==> src/rtl/uart_pkg.sv <==
// Shared UART definitions: receiver state encoding and default framing
// constants used by both the transmitter and the receiver.
package uart_pkg;

  // 100 MHz system clock at 115200 baud.
  localparam int CLKS_PER_BIT_DEF = 868;
  localparam int DATA_BITS_DEF    = 8;

  typedef enum logic [2:0] {
    IDLE,
    START,
    DATA,
    STOP,
    BREAK
  } rx_state_e;

endpackage : uart_pkg

==> src/rtl/uart_rx_sipo.sv <==
// Serial-in/parallel-out register for the UART receiver. Serial data enters
// the MSB and shifts right, so after DATA_BITS shifts the first received bit
// sits in bit 0 (mirror of the transmit PISO, which shifts out of bit 0).
module rx_sipo
  import uart_pkg::*;
#(
  parameter int DATA_BITS = DATA_BITS_DEF
) (
  input  logic                 clk,
  input  logic                 rst_n,
  input  logic                 shift_en,
  input  logic                 din,
  output logic [DATA_BITS-1:0] q
);

  logic [DATA_BITS-1:0] shift_q, shift_d;

  // Next shift-register value: shift right on enable, otherwise hold.
  always_comb begin
    // NOTE: default assignment first so every path drives shift_d (no latch).
    shift_d = shift_q;
    if (shift_en) begin
      shift_d = {din, shift_q[DATA_BITS-1:1]};
    end
  end

  // Shift-register state with asynchronous clear.
  always_ff @(posedge clk or negedge rst_n) begin
    // NOTE: this is a datapath register, but it is cleared so a frame aborted
    // by reset can never leak stale bits into a later data_out load.
    if (!rst_n) begin
      shift_q <= '0;
    end else begin
      shift_q <= shift_d;
    end
  end

  assign q = shift_q;

endmodule : rx_sipo

==> src/rtl/uart_rx.sv <==
// UART receiver: two-flop rx synchroniser, start-bit detection with a
// half-bit qualification, mid-bit sampling of DATA_BITS data bits (LSB first)
// and one stop bit. A good frame yields a one-cycle data_valid with data_out
// updated in the same cycle; a low stop bit yields a one-cycle frame_err and
// the receiver then waits for the line to return high before rearming.
module uart_rx
  import uart_pkg::*;
#(
  parameter int CLKS_PER_BIT = CLKS_PER_BIT_DEF,
  parameter int DATA_BITS    = DATA_BITS_DEF
) (
  input  logic                 clk,
  input  logic                 rst_n,
  input  logic                 rx,
  output logic [DATA_BITS-1:0] data_out,
  output logic                 data_valid,
  output logic                 frame_err,
  output logic                 busy
);

  localparam int CW = $clog2(CLKS_PER_BIT);
  localparam int BW = $clog2(DATA_BITS + 1);

  localparam logic [CW-1:0] HALF_LAST = CW'(CLKS_PER_BIT / 2 - 1);
  localparam logic [CW-1:0] BIT_LAST  = CW'(CLKS_PER_BIT - 1);
  localparam logic [BW-1:0] LAST_BIT  = BW'(DATA_BITS - 1);

  if ((CLKS_PER_BIT % 2) != 0 || CLKS_PER_BIT < 4) begin : g_bad_cpb
    $error("uart_rx: CLKS_PER_BIT must be even and >= 4");
  end

  rx_state_e            state_q, state_d;
  logic [CW-1:0]        clk_cnt_q, clk_cnt_d;
  logic [BW-1:0]        bit_cnt_q, bit_cnt_d;
  logic [DATA_BITS-1:0] data_q, data_d;
  logic                 valid_q, valid_d;
  logic                 ferr_q, ferr_d;
  logic                 sync1_q, rx_s_q;
  logic                 shift_en;
  logic [DATA_BITS-1:0] shift_word;

  // Two-flop synchroniser; idles high so reset never looks like a start bit.
  always_ff @(posedge clk or negedge rst_n) begin
    // NOTE: non-blocking assignments so both flops sample the pre-edge values.
    if (!rst_n) begin
      sync1_q <= 1'b1;
      rx_s_q  <= 1'b1;
    end else begin
      sync1_q <= rx;
      rx_s_q  <= sync1_q;
    end
  end

  rx_sipo #(
    .DATA_BITS(DATA_BITS)
  ) u_sipo (
    .clk     (clk),
    .rst_n   (rst_n),
    .shift_en(shift_en),
    .din     (rx_s_q),
    .q       (shift_word)
  );

  // Next-state, counter and strobe logic; strobes default low every cycle.
  always_comb begin
    state_d   = state_q;
    clk_cnt_d = clk_cnt_q + 1'b1;
    bit_cnt_d = bit_cnt_q;
    data_d    = data_q;
    valid_d   = 1'b0;
    ferr_d    = 1'b0;
    shift_en  = 1'b0;
    unique case (state_q)
      IDLE: begin
        clk_cnt_d = '0;
        if (!rx_s_q) state_d = START;
      end
      START: begin
        // Re-check the line at mid start bit to reject short glitches.
        if (clk_cnt_q == HALF_LAST) begin
          clk_cnt_d = '0;
          bit_cnt_d = '0;
          state_d   = rx_s_q ? IDLE : DATA;
        end
      end
      DATA: begin
        if (clk_cnt_q == BIT_LAST) begin
          clk_cnt_d = '0;
          shift_en  = 1'b1;
          bit_cnt_d = bit_cnt_q + 1'b1;
          if (bit_cnt_q == LAST_BIT) state_d = STOP;
        end
      end
      STOP: begin
        // Leaving at mid stop bit keeps half a bit of margin for the next start.
        if (clk_cnt_q == BIT_LAST) begin
          clk_cnt_d = '0;
          if (rx_s_q) begin
            data_d  = shift_word;
            valid_d = 1'b1;
            state_d = IDLE;
          end else begin
            ferr_d  = 1'b1;
            state_d = BREAK;
          end
        end
      end
      BREAK: begin
        // A held-low line must not be re-read as a fresh start bit.
        clk_cnt_d = '0;
        if (rx_s_q) state_d = IDLE;
      end
      default: begin
        clk_cnt_d = '0;
        state_d   = IDLE;
      end
    endcase
  end

  // FSM, counter and output registers.
  always_ff @(posedge clk or negedge rst_n) begin
    if (!rst_n) begin
      state_q   <= IDLE;
      clk_cnt_q <= '0;
      bit_cnt_q <= '0;
      data_q    <= '0;
      valid_q   <= 1'b0;
      ferr_q    <= 1'b0;
    end else begin
      state_q   <= state_d;
      clk_cnt_q <= clk_cnt_d;
      bit_cnt_q <= bit_cnt_d;
      data_q    <= data_d;
      valid_q   <= valid_d;
      ferr_q    <= ferr_d;
    end
  end

  assign data_out   = data_q;
  assign data_valid = valid_q;
  assign frame_err  = ferr_q;
  assign busy       = (state_q != IDLE);

endmodule : uart_rx
==> config.mk <==
export PLATFORM = ihp-sg13g2
export DESIGN_NAME = uart_rx
export DESIGN_NICKNAME = d
export VERILOG_FILES = /design/src/rtl/uart_pkg.sv /design/src/rtl/uart_rx_sipo.sv /design/src/rtl/uart_rx.sv
export SDC_FILE = /design/constraint.sdc
export NUM_CORES = 1
export LEC_CHECK = 0
export ABC_AREA = 0
export ABC_CLOCK_PERIOD_IN_PS = 2300
export BUFFER_PORTS_ARGS = -buffer_cell sg13g2_buf_2
export CORE_ASPECT_RATIO = 1.2
export CORE_UTILIZATION = 30
export CTS_CLUSTER_DIAMETER = 40
export CTS_CLUSTER_SIZE = 8
export DETAILED_ROUTE_END_ITERATION = 8
export GPL_ROUTABILITY_DRIVEN = 0
export GPL_TIMING_DRIVEN = 0
export MAX_ROUTING_LAYER = Metal4
export PLACE_DENSITY = 0.56
export SLEW_MARGIN = 30
export SYNTH_ARGS = -nofsm -noshare
export SYNTH_HDL_FRONTEND = slang
export SYNTH_HIERARCHICAL = 1
export SYNTH_SLANG_ARGS = --single-unit
==> constraint.sdc <==
create_clock -name clk -period 2.3 [get_ports clk]
set_input_delay 0 -clock clk [delete_from_list [all_inputs] [get_ports clk]]
set_output_delay 0 -clock clk [all_outputs]
set_load 0.03 [all_outputs]
# After elaboration in Yosys (flattened, before gate mapping)
# Index checks and enable logic that the tools add are counted.
[classes] n_reduce_logical=7 n_eq_ne=13 add_sub_neg=2 mux=23
[ops] operator="3-bit two-way mux" n=7
[ops] operator="10-bit two-way mux" n=2
[ops] operator="10-bit one-hot mux with 2 select lines" n=1
[ops] operator="3-bit one-hot mux with 5 select lines" n=1
[ops] operator="2-bit != test (second input constant)" n=6
[ops] operator="10-bit by 1-bit adder with 10-bit output (second input constant)" n=1
[ops] operator="10-bit == test (second input constant)" n=1
[ops] operator="10-bit by 9-bit == test with 1-bit output (second input constant)" n=1
[ops] operator="1-bit two-way mux" n=8
[ops] operator="4-bit two-way mux" n=2
[ops] operator="4-bit one-hot mux with 2 select lines" n=1
[ops] operator="3-bit by 2-bit == test with 1-bit output (second input constant)" n=2
[ops] operator="3-bit AND reduction" n=2
[ops] operator="6-bit AND reduction" n=1
[ops] operator="4-bit by 1-bit adder with 4-bit output (second input constant)" n=1
[ops] operator="4-bit by 3-bit == test with 1-bit output (second input constant)" n=1
[ops] operator="3-bit by 1-bit == test with 1-bit output (second input constant)" n=1
[ops] operator="3-bit == test (second input constant)" n=1
[ops] operator="3-bit zero test" n=1
[ops] operator="3-bit nonzero test" n=1
[ops] operator="2-bit two-way mux" n=1
[ops] operator="2-bit nonzero test" n=1
[ops] operator="2-bit OR reduction" n=1
[word_totals] elab_cells=54 regBits=37 output_inout_bits=11 in_bits=3

# Longest topological paths before layout
# Gate-level depths: netlist (run 1).
[logic_depth] word_depth=4 depth_mapped=6 depth_no_buf=5

# Modules after synthesis
# Netlist (run 1), hierarchy kept.
[by_module_without_submodules] module="uart_rx" n_inst=1 area_per_inst_um2=2511.1 cells_each=134 seq_area_each_um2=1420.7
[by_module_without_submodules] module="rx_sipo" n_inst=1 area_per_inst_um2=582.4 cells_each=17 seq_area_each_um2=391.9

# Worst setup path after synthesis (run 1)
# Ideal clock, no wire load.
[synth_path] path_kind="reg-to-reg" start="register clk_cnt_q[2]" end="register u_sipo.shift_q[7], in the netlist u_sipo/q[7]" setup_slack_ps=1115 synth_period_minus_slack_ps=1185 n_path_buf=1 stages_incl_launch_ff=7 setup_time_ps=122 required_time_ps=2178 t_arrival_ps=1063 path_cell_list="dfrbpq_1 -> nand2b_2 -> nor3_2 -> nand4_1 -> nor2_1 -> buf_16 -> mux2_1"
[synth_between] elab_chain_len=3
[synth_lines] element="start: declaration" line_no="uart_rx.sv:33" source="logic [CW-1:0] clk_cnt_q, clk_cnt_d;"
[synth_lines] element="start signal: assignment" line_no="uart_rx.sv:131" source="clk_cnt_q <= clk_cnt_d;"
[synth_lines] element="10-bit == test" line_no="uart_rx.sv:87" source="if (clk_cnt_q == BIT_LAST) begin"
[synth_lines] element="1-bit two-way mux" line_no="uart_rx.sv:87"
[synth_lines] element="1-bit two-way mux" line_no="uart_rx.sv:73" source="unique case (state_q)"
[synth_lines] element="net shift_en" line_no="uart_rx.sv:39" source="logic shift_en;"
[synth_lines] element="end signal: assignment" line_no="uart_rx_sipo.sv:34" source="shift_q <= shift_d;"
[synth_lines] element="end: declaration" line_no="uart_rx_sipo.sv:16" source="logic [DATA_BITS-1:0] shift_q, shift_d;"
# The timed path passes the listed nets, and every way through them passes these cells.
# A chain may end at the register's enable or synchronous reset.

# Worst setup path in the final report (run 1)
[layout_path] start="register clk_cnt_q[2]" end="register u_sipo.shift_q[5], in the netlist u_sipo/q[5]"
# Same word-level chain as after synthesis.

==> flow_summary.ini, run 1 <==
[drt]
drc = 0
drt_iter0_markers = 33
wire_per_inst_um = 25.0
wl_um = 4630
vias_per_cell = 6.20
ant_nets = 0
vias = 1147
wl_metal2_um = 2670
metal3_length_um = 1930
route.metal4.wl_um = 34
first_pass_iters = 4

[synthesis]
synth_top_area_share = 0.586
synth.area.top_cells = dfrbpq_1, mux2_1, nor2_1
avgSynthCellArea_um2 = 20.5
synth_commonest_cells = dfrbpq_1, mux2_1, nor2_1
synth_cell_types = 27
yosysWarnings = 4
synth_seq_cells = 37
yosysTopAreaCell = dfrbpq_1
yosysMostFrequentCell = dfrbpq_1
synth-seq-area-share = 0.586
syn_inst = 151
synthesis.area_um2 = 3090
syn-num-nets = 154
ys.flop_type = dfrbpq_1

[global_route]
grt_usage = 0.0533
antenna_found_initial = 0
grt_first_pass_wirelength_um = 7930
grt_max_degree = 9
grt_pass1_vias = 1258
grt-ovfl-total = 0

[place]
dp_slack_ns = 0.930
io_buffer_count = 13
dp_cells = 172
post_dp_cell_area_um2 = 3270
dpl.hpwl_um = 3350

[power]
internal_power_mw = 1.10
ir_drop_mv = 1.44
p_leak_nw = 429
p_clk_frac = 0.223
p_seq_frac = 0.696
p_switching_mw = 0.242
swShare = 0.181
comb_power_share = 0.081
power_density_nw_per_um2 = 390
power_mw = 1.34

[floorplan]
taps = 0
die_w_um = 128
row_count = 29
io_pins = 14
design.core.area_um2 = 10100
initial_utilization = 0.306
die_area_um2 = 18700
dieHeight_um = 146

[sta]
drv_fanout = 0
tns_ns = 0
skew_ns = 0.00823
fin_crit_sh = 0.606
whs_ns = 0.108
worst_pin_slew_ns = 0.300
rsz0062_at_grt = false
relSlewSlack = 0.880
timing.fmax_mhz = 718
fin_ws_ns = 0.907
finalCriticalPeriod_ns = 1.39
hold_violations = 0
slew_viol_final = 0
finalSetupViolCount = 0

[clocking]
cts-htree-levels = 3
clockBufferDepth = 2
clock-root-buffer = buf_4
clk_transition_reported_paths_ns = 0.05
cts_inserted_buffers = 9
clk_latency_ns = 0.22
cts_hold_buf = 1
cts_tree = done
cts_setup_buffers = 0
clock-sinks = 37
post_cts_resized = 0

[critical_path]
crit_path_end_kind = flip-flop
worstPathMaxFanout = 8
crit_arrival_ns = 1.49
cp-start-kind = flip-flop
rr_worst_depth = 6
worstSetupPathType = flip-flop to flip-flop
cp_data_required_time_ns = 2.40

[run]
max-cap-violations = 0

[final_layout]
final-seq-area_um2 = 1810
fillers = 662
area_growth_pct = 11.0
fin_util = 0.340
final_area_um2 = 3430
diodes = 0
instances_no_fill = 185
drive_above_1_share = 0.157
multi_input_area_um2 = 1150
nets = 187

[min_path]
hold_class = input pin to asynchronous set/reset pin

[run_status]
status = complete, no violations
layer usage:
metal | share of wire | global-route usage
Metal2 | 0.58 | 0.104
Metal3 | 0.42 | 0.0554
Metal4 | 0.0073 | 0
Metal5 | 0 | -
state kept, by name, indices dropped and copies added (netlist names):
register,flops
clk_cnt_q,10
bit_cnt_q,4
sync1_q,1
data_out,8
u_sipo/q,8
frame_err,1
state_q,3
data_valid,1
rx_s_q,1
layout by cell type (no fill, tap or decap):
cell / Yosys / final
nor3_2: 2 / 2
inv_1: 11 / 14
nand4_1: 7 / 7
a21o_1: 1 / 1
buf_2: 0 / 13
dlygate4sd3_1: 0 / 1
o21ai_1: 12 / 12
dfrbpq_1: 37 / 37
nand3b_1: 3 / 3
buf_1: 0 / 8
xnor2_1: 5 / 5
nand2_2: 1 / 1
nor2b_1: 4 / 4
nand2b_1: 2 / 2
nand2_1: 5 / 5
or3_1: 2 / 2
and2_1: 2 / 2
nor2_1: 16 / 16
nor4_1: 3 / 3
nand2b_2: 1 / 1
mux2_1: 18 / 18
and3_1: 2 / 2
nand3_1: 1 / 1
buf_16: 1 / 1
xor2_1: 3 / 3
nor3_1: 3 / 3
buf_4: 2 / 11
or2_1: 3 / 3
a22oi_1: 1 / 1
a21oi_1: 3 / 3
logic make-up after synthesis:
group,after synthesis,share of synthesized area
compound gates,17,0.0516
xor+xnor,8,0.0375
buf+inv,14,0.0434
flops,37,0.586
mux,18,0.106
simple gates,57,0.176
power by group through the flow:
stage / Combinational, mW / Clock (mW) / Sequential, mW
floorplan: 0.0736 / 0 / 0.935
global placement: 0.106 / 0 / 0.941
detailed placement: 0.108 / 0 / 0.942
CTS: 0.111 / 0.310 / 0.930
global route: 0.124 / 0.335 / 0.933
finish: 0.109 / 0.298 / 0.930
path summary, 6_finish.rpt:
kind	start	to	slack, ns
hold reg to reg	sync1_q	rx_s_q	0.19
hold / removal	rst_n	state_q[1]	0.11
min in group clk	sync1_q	rx_s_q	0.19
max in group asynchronous	rst_n	sync1_q	1.78
setup reg to reg	clk_cnt_q[2]	u_sipo/q[5]	0.91
setup / recovery	clk_cnt_q[2]	u_sipo/q[5]	0.91
worst max-delay path, stage by stage (launching register included):
cell	delay [ns]
dfrbpq_1	0.21
nand2b_2	0.13
nor3_2	0.15
nand4_1	0.24
nor2_1	0.24
buf_16	0.14
mux2_1	0.16
layout make-up:
| type | instances | area share |
|---|---|---|
| Inverter | 11 | 0.0174 |
| Multi-Input combinational cell | 100 | 0.334 |
| Buffer | 3 | 0.0217 |
| Clock inverter | 3 | 0.00476 |
| Timing Repair Buffer | 22 | 0.0560 |
| Clock buffer | 9 | 0.0381 |
| Sequential cell | 37 | 0.528 |
No activity file was read; power rests on OpenSTA's default activity.
==> inputs of run 2 (changes only) <==
- ABC_CLOCK_PERIOD_IN_PS: 2300 -> 1100
- PLACE_DENSITY: 0.56 -> 0.57
- clock period: 2.3 -> 1.1 ns (I/O delays scaled with it)
==> flow_summary.ini, run 2 (synthesis gave the netlist of run 1 again) <==
[floorplan]
die_w_um = 128
design.core.area_um2 = 10100
taps = 0
row_count = 29
io_pins = 14
initial_utilization = 0.306
die_area_um2 = 18700
dieHeight_um = 146

[critical_path]
crit_path_top_delay_cell = dfrbpq_2
r2r_setup_slack_ns = -0.02
cp-start-kind = flip-flop
crit_arrival_ns = 1.23
r2r-end = u_sipo/q[7]
crit_path_end_kind = flip-flop
path_cells = nand2b_2, nor3_2, nand4_1, buf_2, nor2_2, buf_16, mux2_1
worstSetupPathType = flip-flop to flip-flop
rr_startpoint = clk_cnt_q[2]
cp_data_required_time_ns = 1.21
slowest_delay_ns = 0.19
worstPathMaxFanout = 8
rr_worst_depth = 7

[drt]
wire_per_inst_um = 23.4
wl_metal2_um = 2840
vias_per_cell = 6.01
metal3_length_um = 1970
ant_nets = 0
first_pass_iters = 4
drc = 0
drt_iter0_markers = 47
vias = 1263
route.metal4.wl_um = 109
wl_um = 4920

[sta]
finalSetupViolCount = 11
skew_ns = 0.00484
worst_pin_slew_ns = 0.242
relSlewSlack = 0.904
drv_fanout = 0
rsz0062_at_grt = true
timing.fmax_mhz = 896
hold_violations = 0
fin_crit_sh = 1.01
finalCriticalPeriod_ns = 1.12
slew_viol_final = 0
tns_ns = -0.0951
fin_ws_ns = -0.0157

[power]
ir_drop_mv = 3.11
p_leak_nw = 412
power_density_nw_per_um2 = 783

[place]
dpl.hpwl_um = 3270
dp_slack_ns = -0.187
io_buffer_count = 13

[final_layout]
largest_reg_flops = 10
drive_above_1_share = 0.233
area_growth_pct = 19.4
diodes = 0
nets = 208
final_cell_mix = dfrbpq_1, buf_1, mux2_1
largest_register = clk_cnt_q

[global_route]
grt-ovfl-total = 0
grt_usage = 0.0532
antenna_found_initial = 0
grt_pass1_vias = 1273
grt_max_degree = 9
grt_first_pass_wirelength_um = 7750

[clocking]
cts_tree = done
clock-sinks = 37
cts_inserted_buffers = 9
clk_latency_ns = 0.23
clockBufferDepth = 2
clock-root-buffer = buf_4
cts-htree-levels = 3
clk_transition_reported_paths_ns = 0.04

[min_path]
hold_class = input pin to asynchronous set/reset pin

[run_status]
failed_checks = setup timing
status = complete, but fails checks

[run]
max-cap-violations = 0
[run 2: changes by cell type in the layout (fill, tap and decap cells not counted), moves of 2 or more]
| cell | change |
|---|---|
| nor2_2 | +2 |
| nor2b_2 | +2 |
| buf_2 | +2 |
| nor2_1 | -2 |
| nor2b_1 | -2 |
| buf_1 | +22 |
| dfrbpq_1 | -7 |
| dfrbpq_2 | +7 |
[run 2: metrics by stage]
stage | area (µm²) | cells | utilization | power, mW | hold slack, ns
3_3_place_gp | 3220 | 164 | 0.318 | 2.19 | 0.112
5_1_grt | 3690 | 210 | 0.365 | 3.00 | 0.108
3_5_place_dp | 3270 | 172 | 0.324 | 2.20 | 0.112
4_1_cts | 3640 | 206 | 0.360 | 2.88 | 0.113
6_report | 3690 | 210 | 0.365 | 2.89 | 0.109
2_1_floorplan | 3100 | 151 | - | 2.11 | 0.0508
[run 2: area by class of cell]
cell class,count,area (µm²)
clock buffer,13,160
sequential,37,1830
inverter,11,61.7
multi-input combinational,100,1190
clock inverter,3,16.3
timing repair buffer,44,379
fill,666,6410
buffer,2,59.9
[run 2: routing by layer]
metal,track usage,vias up,share of wire
Metal5,-,-,0
Metal4,0,0,0.022
Metal3,0.0574,29,0.40
Metal2,0.101,575,0.58
Metal1,-,659,-
[run 2: worst max-delay path by stage]
| stage | from | end | slack, ns |
|---|---|---|---|
| finish | clk_cnt_q[2] | u_sipo/q[7] | -0.02 |
| global route | clk_cnt_q[2] | u_sipo/q[7] | -0.07 |
| CTS | clk_cnt_q[2] | u_sipo/q[5] | -0.005 |
| detailed placement | clk_cnt_q[2] | u_sipo/q[6] | -0.19 |
| global placement | clk_cnt_q[2] | u_sipo/q[5] | -0.18 |
| floorplan | clk_cnt_q[2] | u_sipo/q[7] | -0.02 |
[run 2: where the power goes]
group          switching (mW)  internal, mW  total [mW]
combinational           0.162         0.111       0.273
clock                   0.318         0.348       0.667
sequential             0.0518          1.90        1.95
total                   0.532          2.36        2.89
[run 2: worst max-delay path, delay by kind of cell (launching register included)]
family | cells | cell delay [ns]
buf+inv | 2 | 0.22
flops | 1 | 0.19
simple gates | 4 | 0.44
mux | 1 | 0.15
[run 2: repair_timing]
item	CTS	global route
pin swaps	10	12
hold buffers	1	0
setup buffers	17	5
resized for setup	10	9
hold endpoints to repair	1	0
endpoints found under the setup margin	26	29
cloned	0	0
==> inputs of run 3 (changes only) <==
- ABC_CLOCK_PERIOD_IN_PS: 1100 -> 1200
- CORE_UTILIZATION: 30 -> 45
- PLACE_DENSITY: 0.57 -> 0.74
- clock period: 1.1 -> 1.2 ns (I/O delays scaled with it)
==> flow_summary.ini, run 3 (synthesis gave the netlist of run 1 again) <==
[drt]
first_pass_iters = 4
wire_per_inst_um = 25.0
drc = 0
wl_um = 5080
ant_nets = 0
vias_per_cell = 6.40
drt_iter0_markers = 153
vias = 1299

[global_route]
antenna_found_initial = 0
grt_pass1_vias = 1325
grt-ovfl-total = 0
grt_first_pass_wirelength_um = 8290
grt_usage = 0.0757
grt_max_degree = 9

[floorplan]
row_count = 23
taps = 0
die_area_um2 = 13900
initial_utilization = 0.472
design.core.area_um2 = 6550
io_pins = 14
die_w_um = 111
dieHeight_um = 126

[power]
p_leak_nw = 202
ir_drop_mv = 4.91
power_density_nw_per_um2 = 713

[final_layout]
fin_util = 0.556
largest_reg_flops = 10
drive_above_1_share = 0.251
final_common_cell = dfrbpq_1
largest_register = clk_cnt_q
area_growth_pct = 17.7
nets = 205
instances_no_fill = 203
diodes = 0
final_cell_mix = dfrbpq_1, buf_1, mux2_1, buf_2, nor2_1

[critical_path]
crit_arrival_ns = 1.24
crit_buf_inv = 1
cp_data_required_time_ns = 1.30
path_cells = buf_2, nand4_1, nor3_2, nand4_1, xor2_1, nor2_1
crit_path_top_delay_cell = nand4_1
worstPathMaxFanout = 4
rr_worst_depth = 6
cp_common_cell = nand4_1
cp_top_family = simple AND/OR/NAND/NOR gates
worstSetupPathType = flip-flop to flip-flop
r2r_setup_slack_ns = 0.05
r2r-end = clk_cnt_q[9]
cp-start-kind = flip-flop
rr_startpoint = clk_cnt_q[2]
slowest_delay_ns = 0.21
crit_path_end_kind = flip-flop

[sta]
hold_violations = 0
relSlewSlack = 0.900
fin_crit_sh = 0.955
rsz0062_at_grt = true
skew_ns = 0.0101
drv_fanout = 0
whs_ns = 0.113
slew_viol_final = 0
finalSetupViolCount = 0
worst_pin_slew_ns = 0.250
timing.fmax_mhz = 872
finalCriticalPeriod_ns = 1.15

[place]
dpl.hpwl_um = 3470
dp_cells = 171
io_buffer_count = 13

[min_path]
hold_class = input pin to asynchronous set/reset pin

[run]
max-cap-violations = 0

[clocking]
cts-htree-levels = 3
clock-sinks = 37
clockBufferDepth = 2
clk_latency_ns = 0.23
clk_transition_reported_paths_ns = 0.05
cts_inserted_buffers = 9
clock-root-buffer = buf_4
cts_tree = done

[run_status]
status = complete, no violations
-- run 3: cell types whose count changed in the layout (fill, tap and decap cells not counted), moves of 2 or more --
cell      delta
buf_1       -10
dfrbpq_1     +2
buf_2        +3
dfrbpq_2     -2
-- run 3: how the worst max path moves through the flow --
stage	startpoint	slack [ns]	cells past startpoint	endpoint
floorplan	clk_cnt_q[2]	0.02	6	u_sipo/q[7]
global placement	clk_cnt_q[2]	-0.14	6	u_sipo/q[6]
detailed placement	clk_cnt_q[2]	-0.21	6	u_sipo/q[6]
CTS	clk_cnt_q[1]	0.01	5	clk_cnt_q[9]
global route	clk_cnt_q[2]	-0.05	6	clk_cnt_q[9]
finish	clk_cnt_q[2]	0.05	6	clk_cnt_q[9]
-- run 3: layout make-up --
type	instances	area (µm²)
fillers	346	2910
plain buffers	3	74.4
clock buffers	9	131
inverters	11	61.7
flip-flops and latches	37	1820
multi-input cells	100	1200
repair buffers	40	339
clock inverters	3	16.3
-- run 3: report_power, final --
group / internal, mW / switching, mW
logic: 0.0914 / 0.146
registers: 1.74 / 0.0585
clock network: 0.282 / 0.274
-- run 3: stage by stage --
stage,setup WS [ns],TNS [ns],power [mW],area (µm²)
detailed placement,-0.208,-1.97,2.01,3260
CTS,0.0131,0,2.58,3540
finish,0.0537,0,2.59,3640
floorplan,0.0153,0,1.93,3090
global route,-0.0526,-0.0532,2.69,3640
global placement,-0.144,-1.12,2.00,3210
-- run 3: worst register-to-register path, stage by stage, from the launching register on --
cell and delay (ns):
dfrbpq_2 0.20, buf_2 0.08, nand4_1 0.21, nor3_2 0.17, nand4_1 0.17, xor2_1 0.13, nor2_1 0.06
-- run 3: routing by layer --
layer,up-vias,routed length (µm),GRT usage
Metal1,652,-,-
Metal2,582,2750,0.144
Metal3,65,2010,0.0785
Metal4,0,320,0.00416
Metal5,-,0,-
-- run 3: timing repair --
action	CTS	global route
hold buffers	1	0
hold endpoints to repair	1	0
resized for setup	6	12
setup buffers	13	7
pin swaps	4	8
setup endpoints to repair	20	29
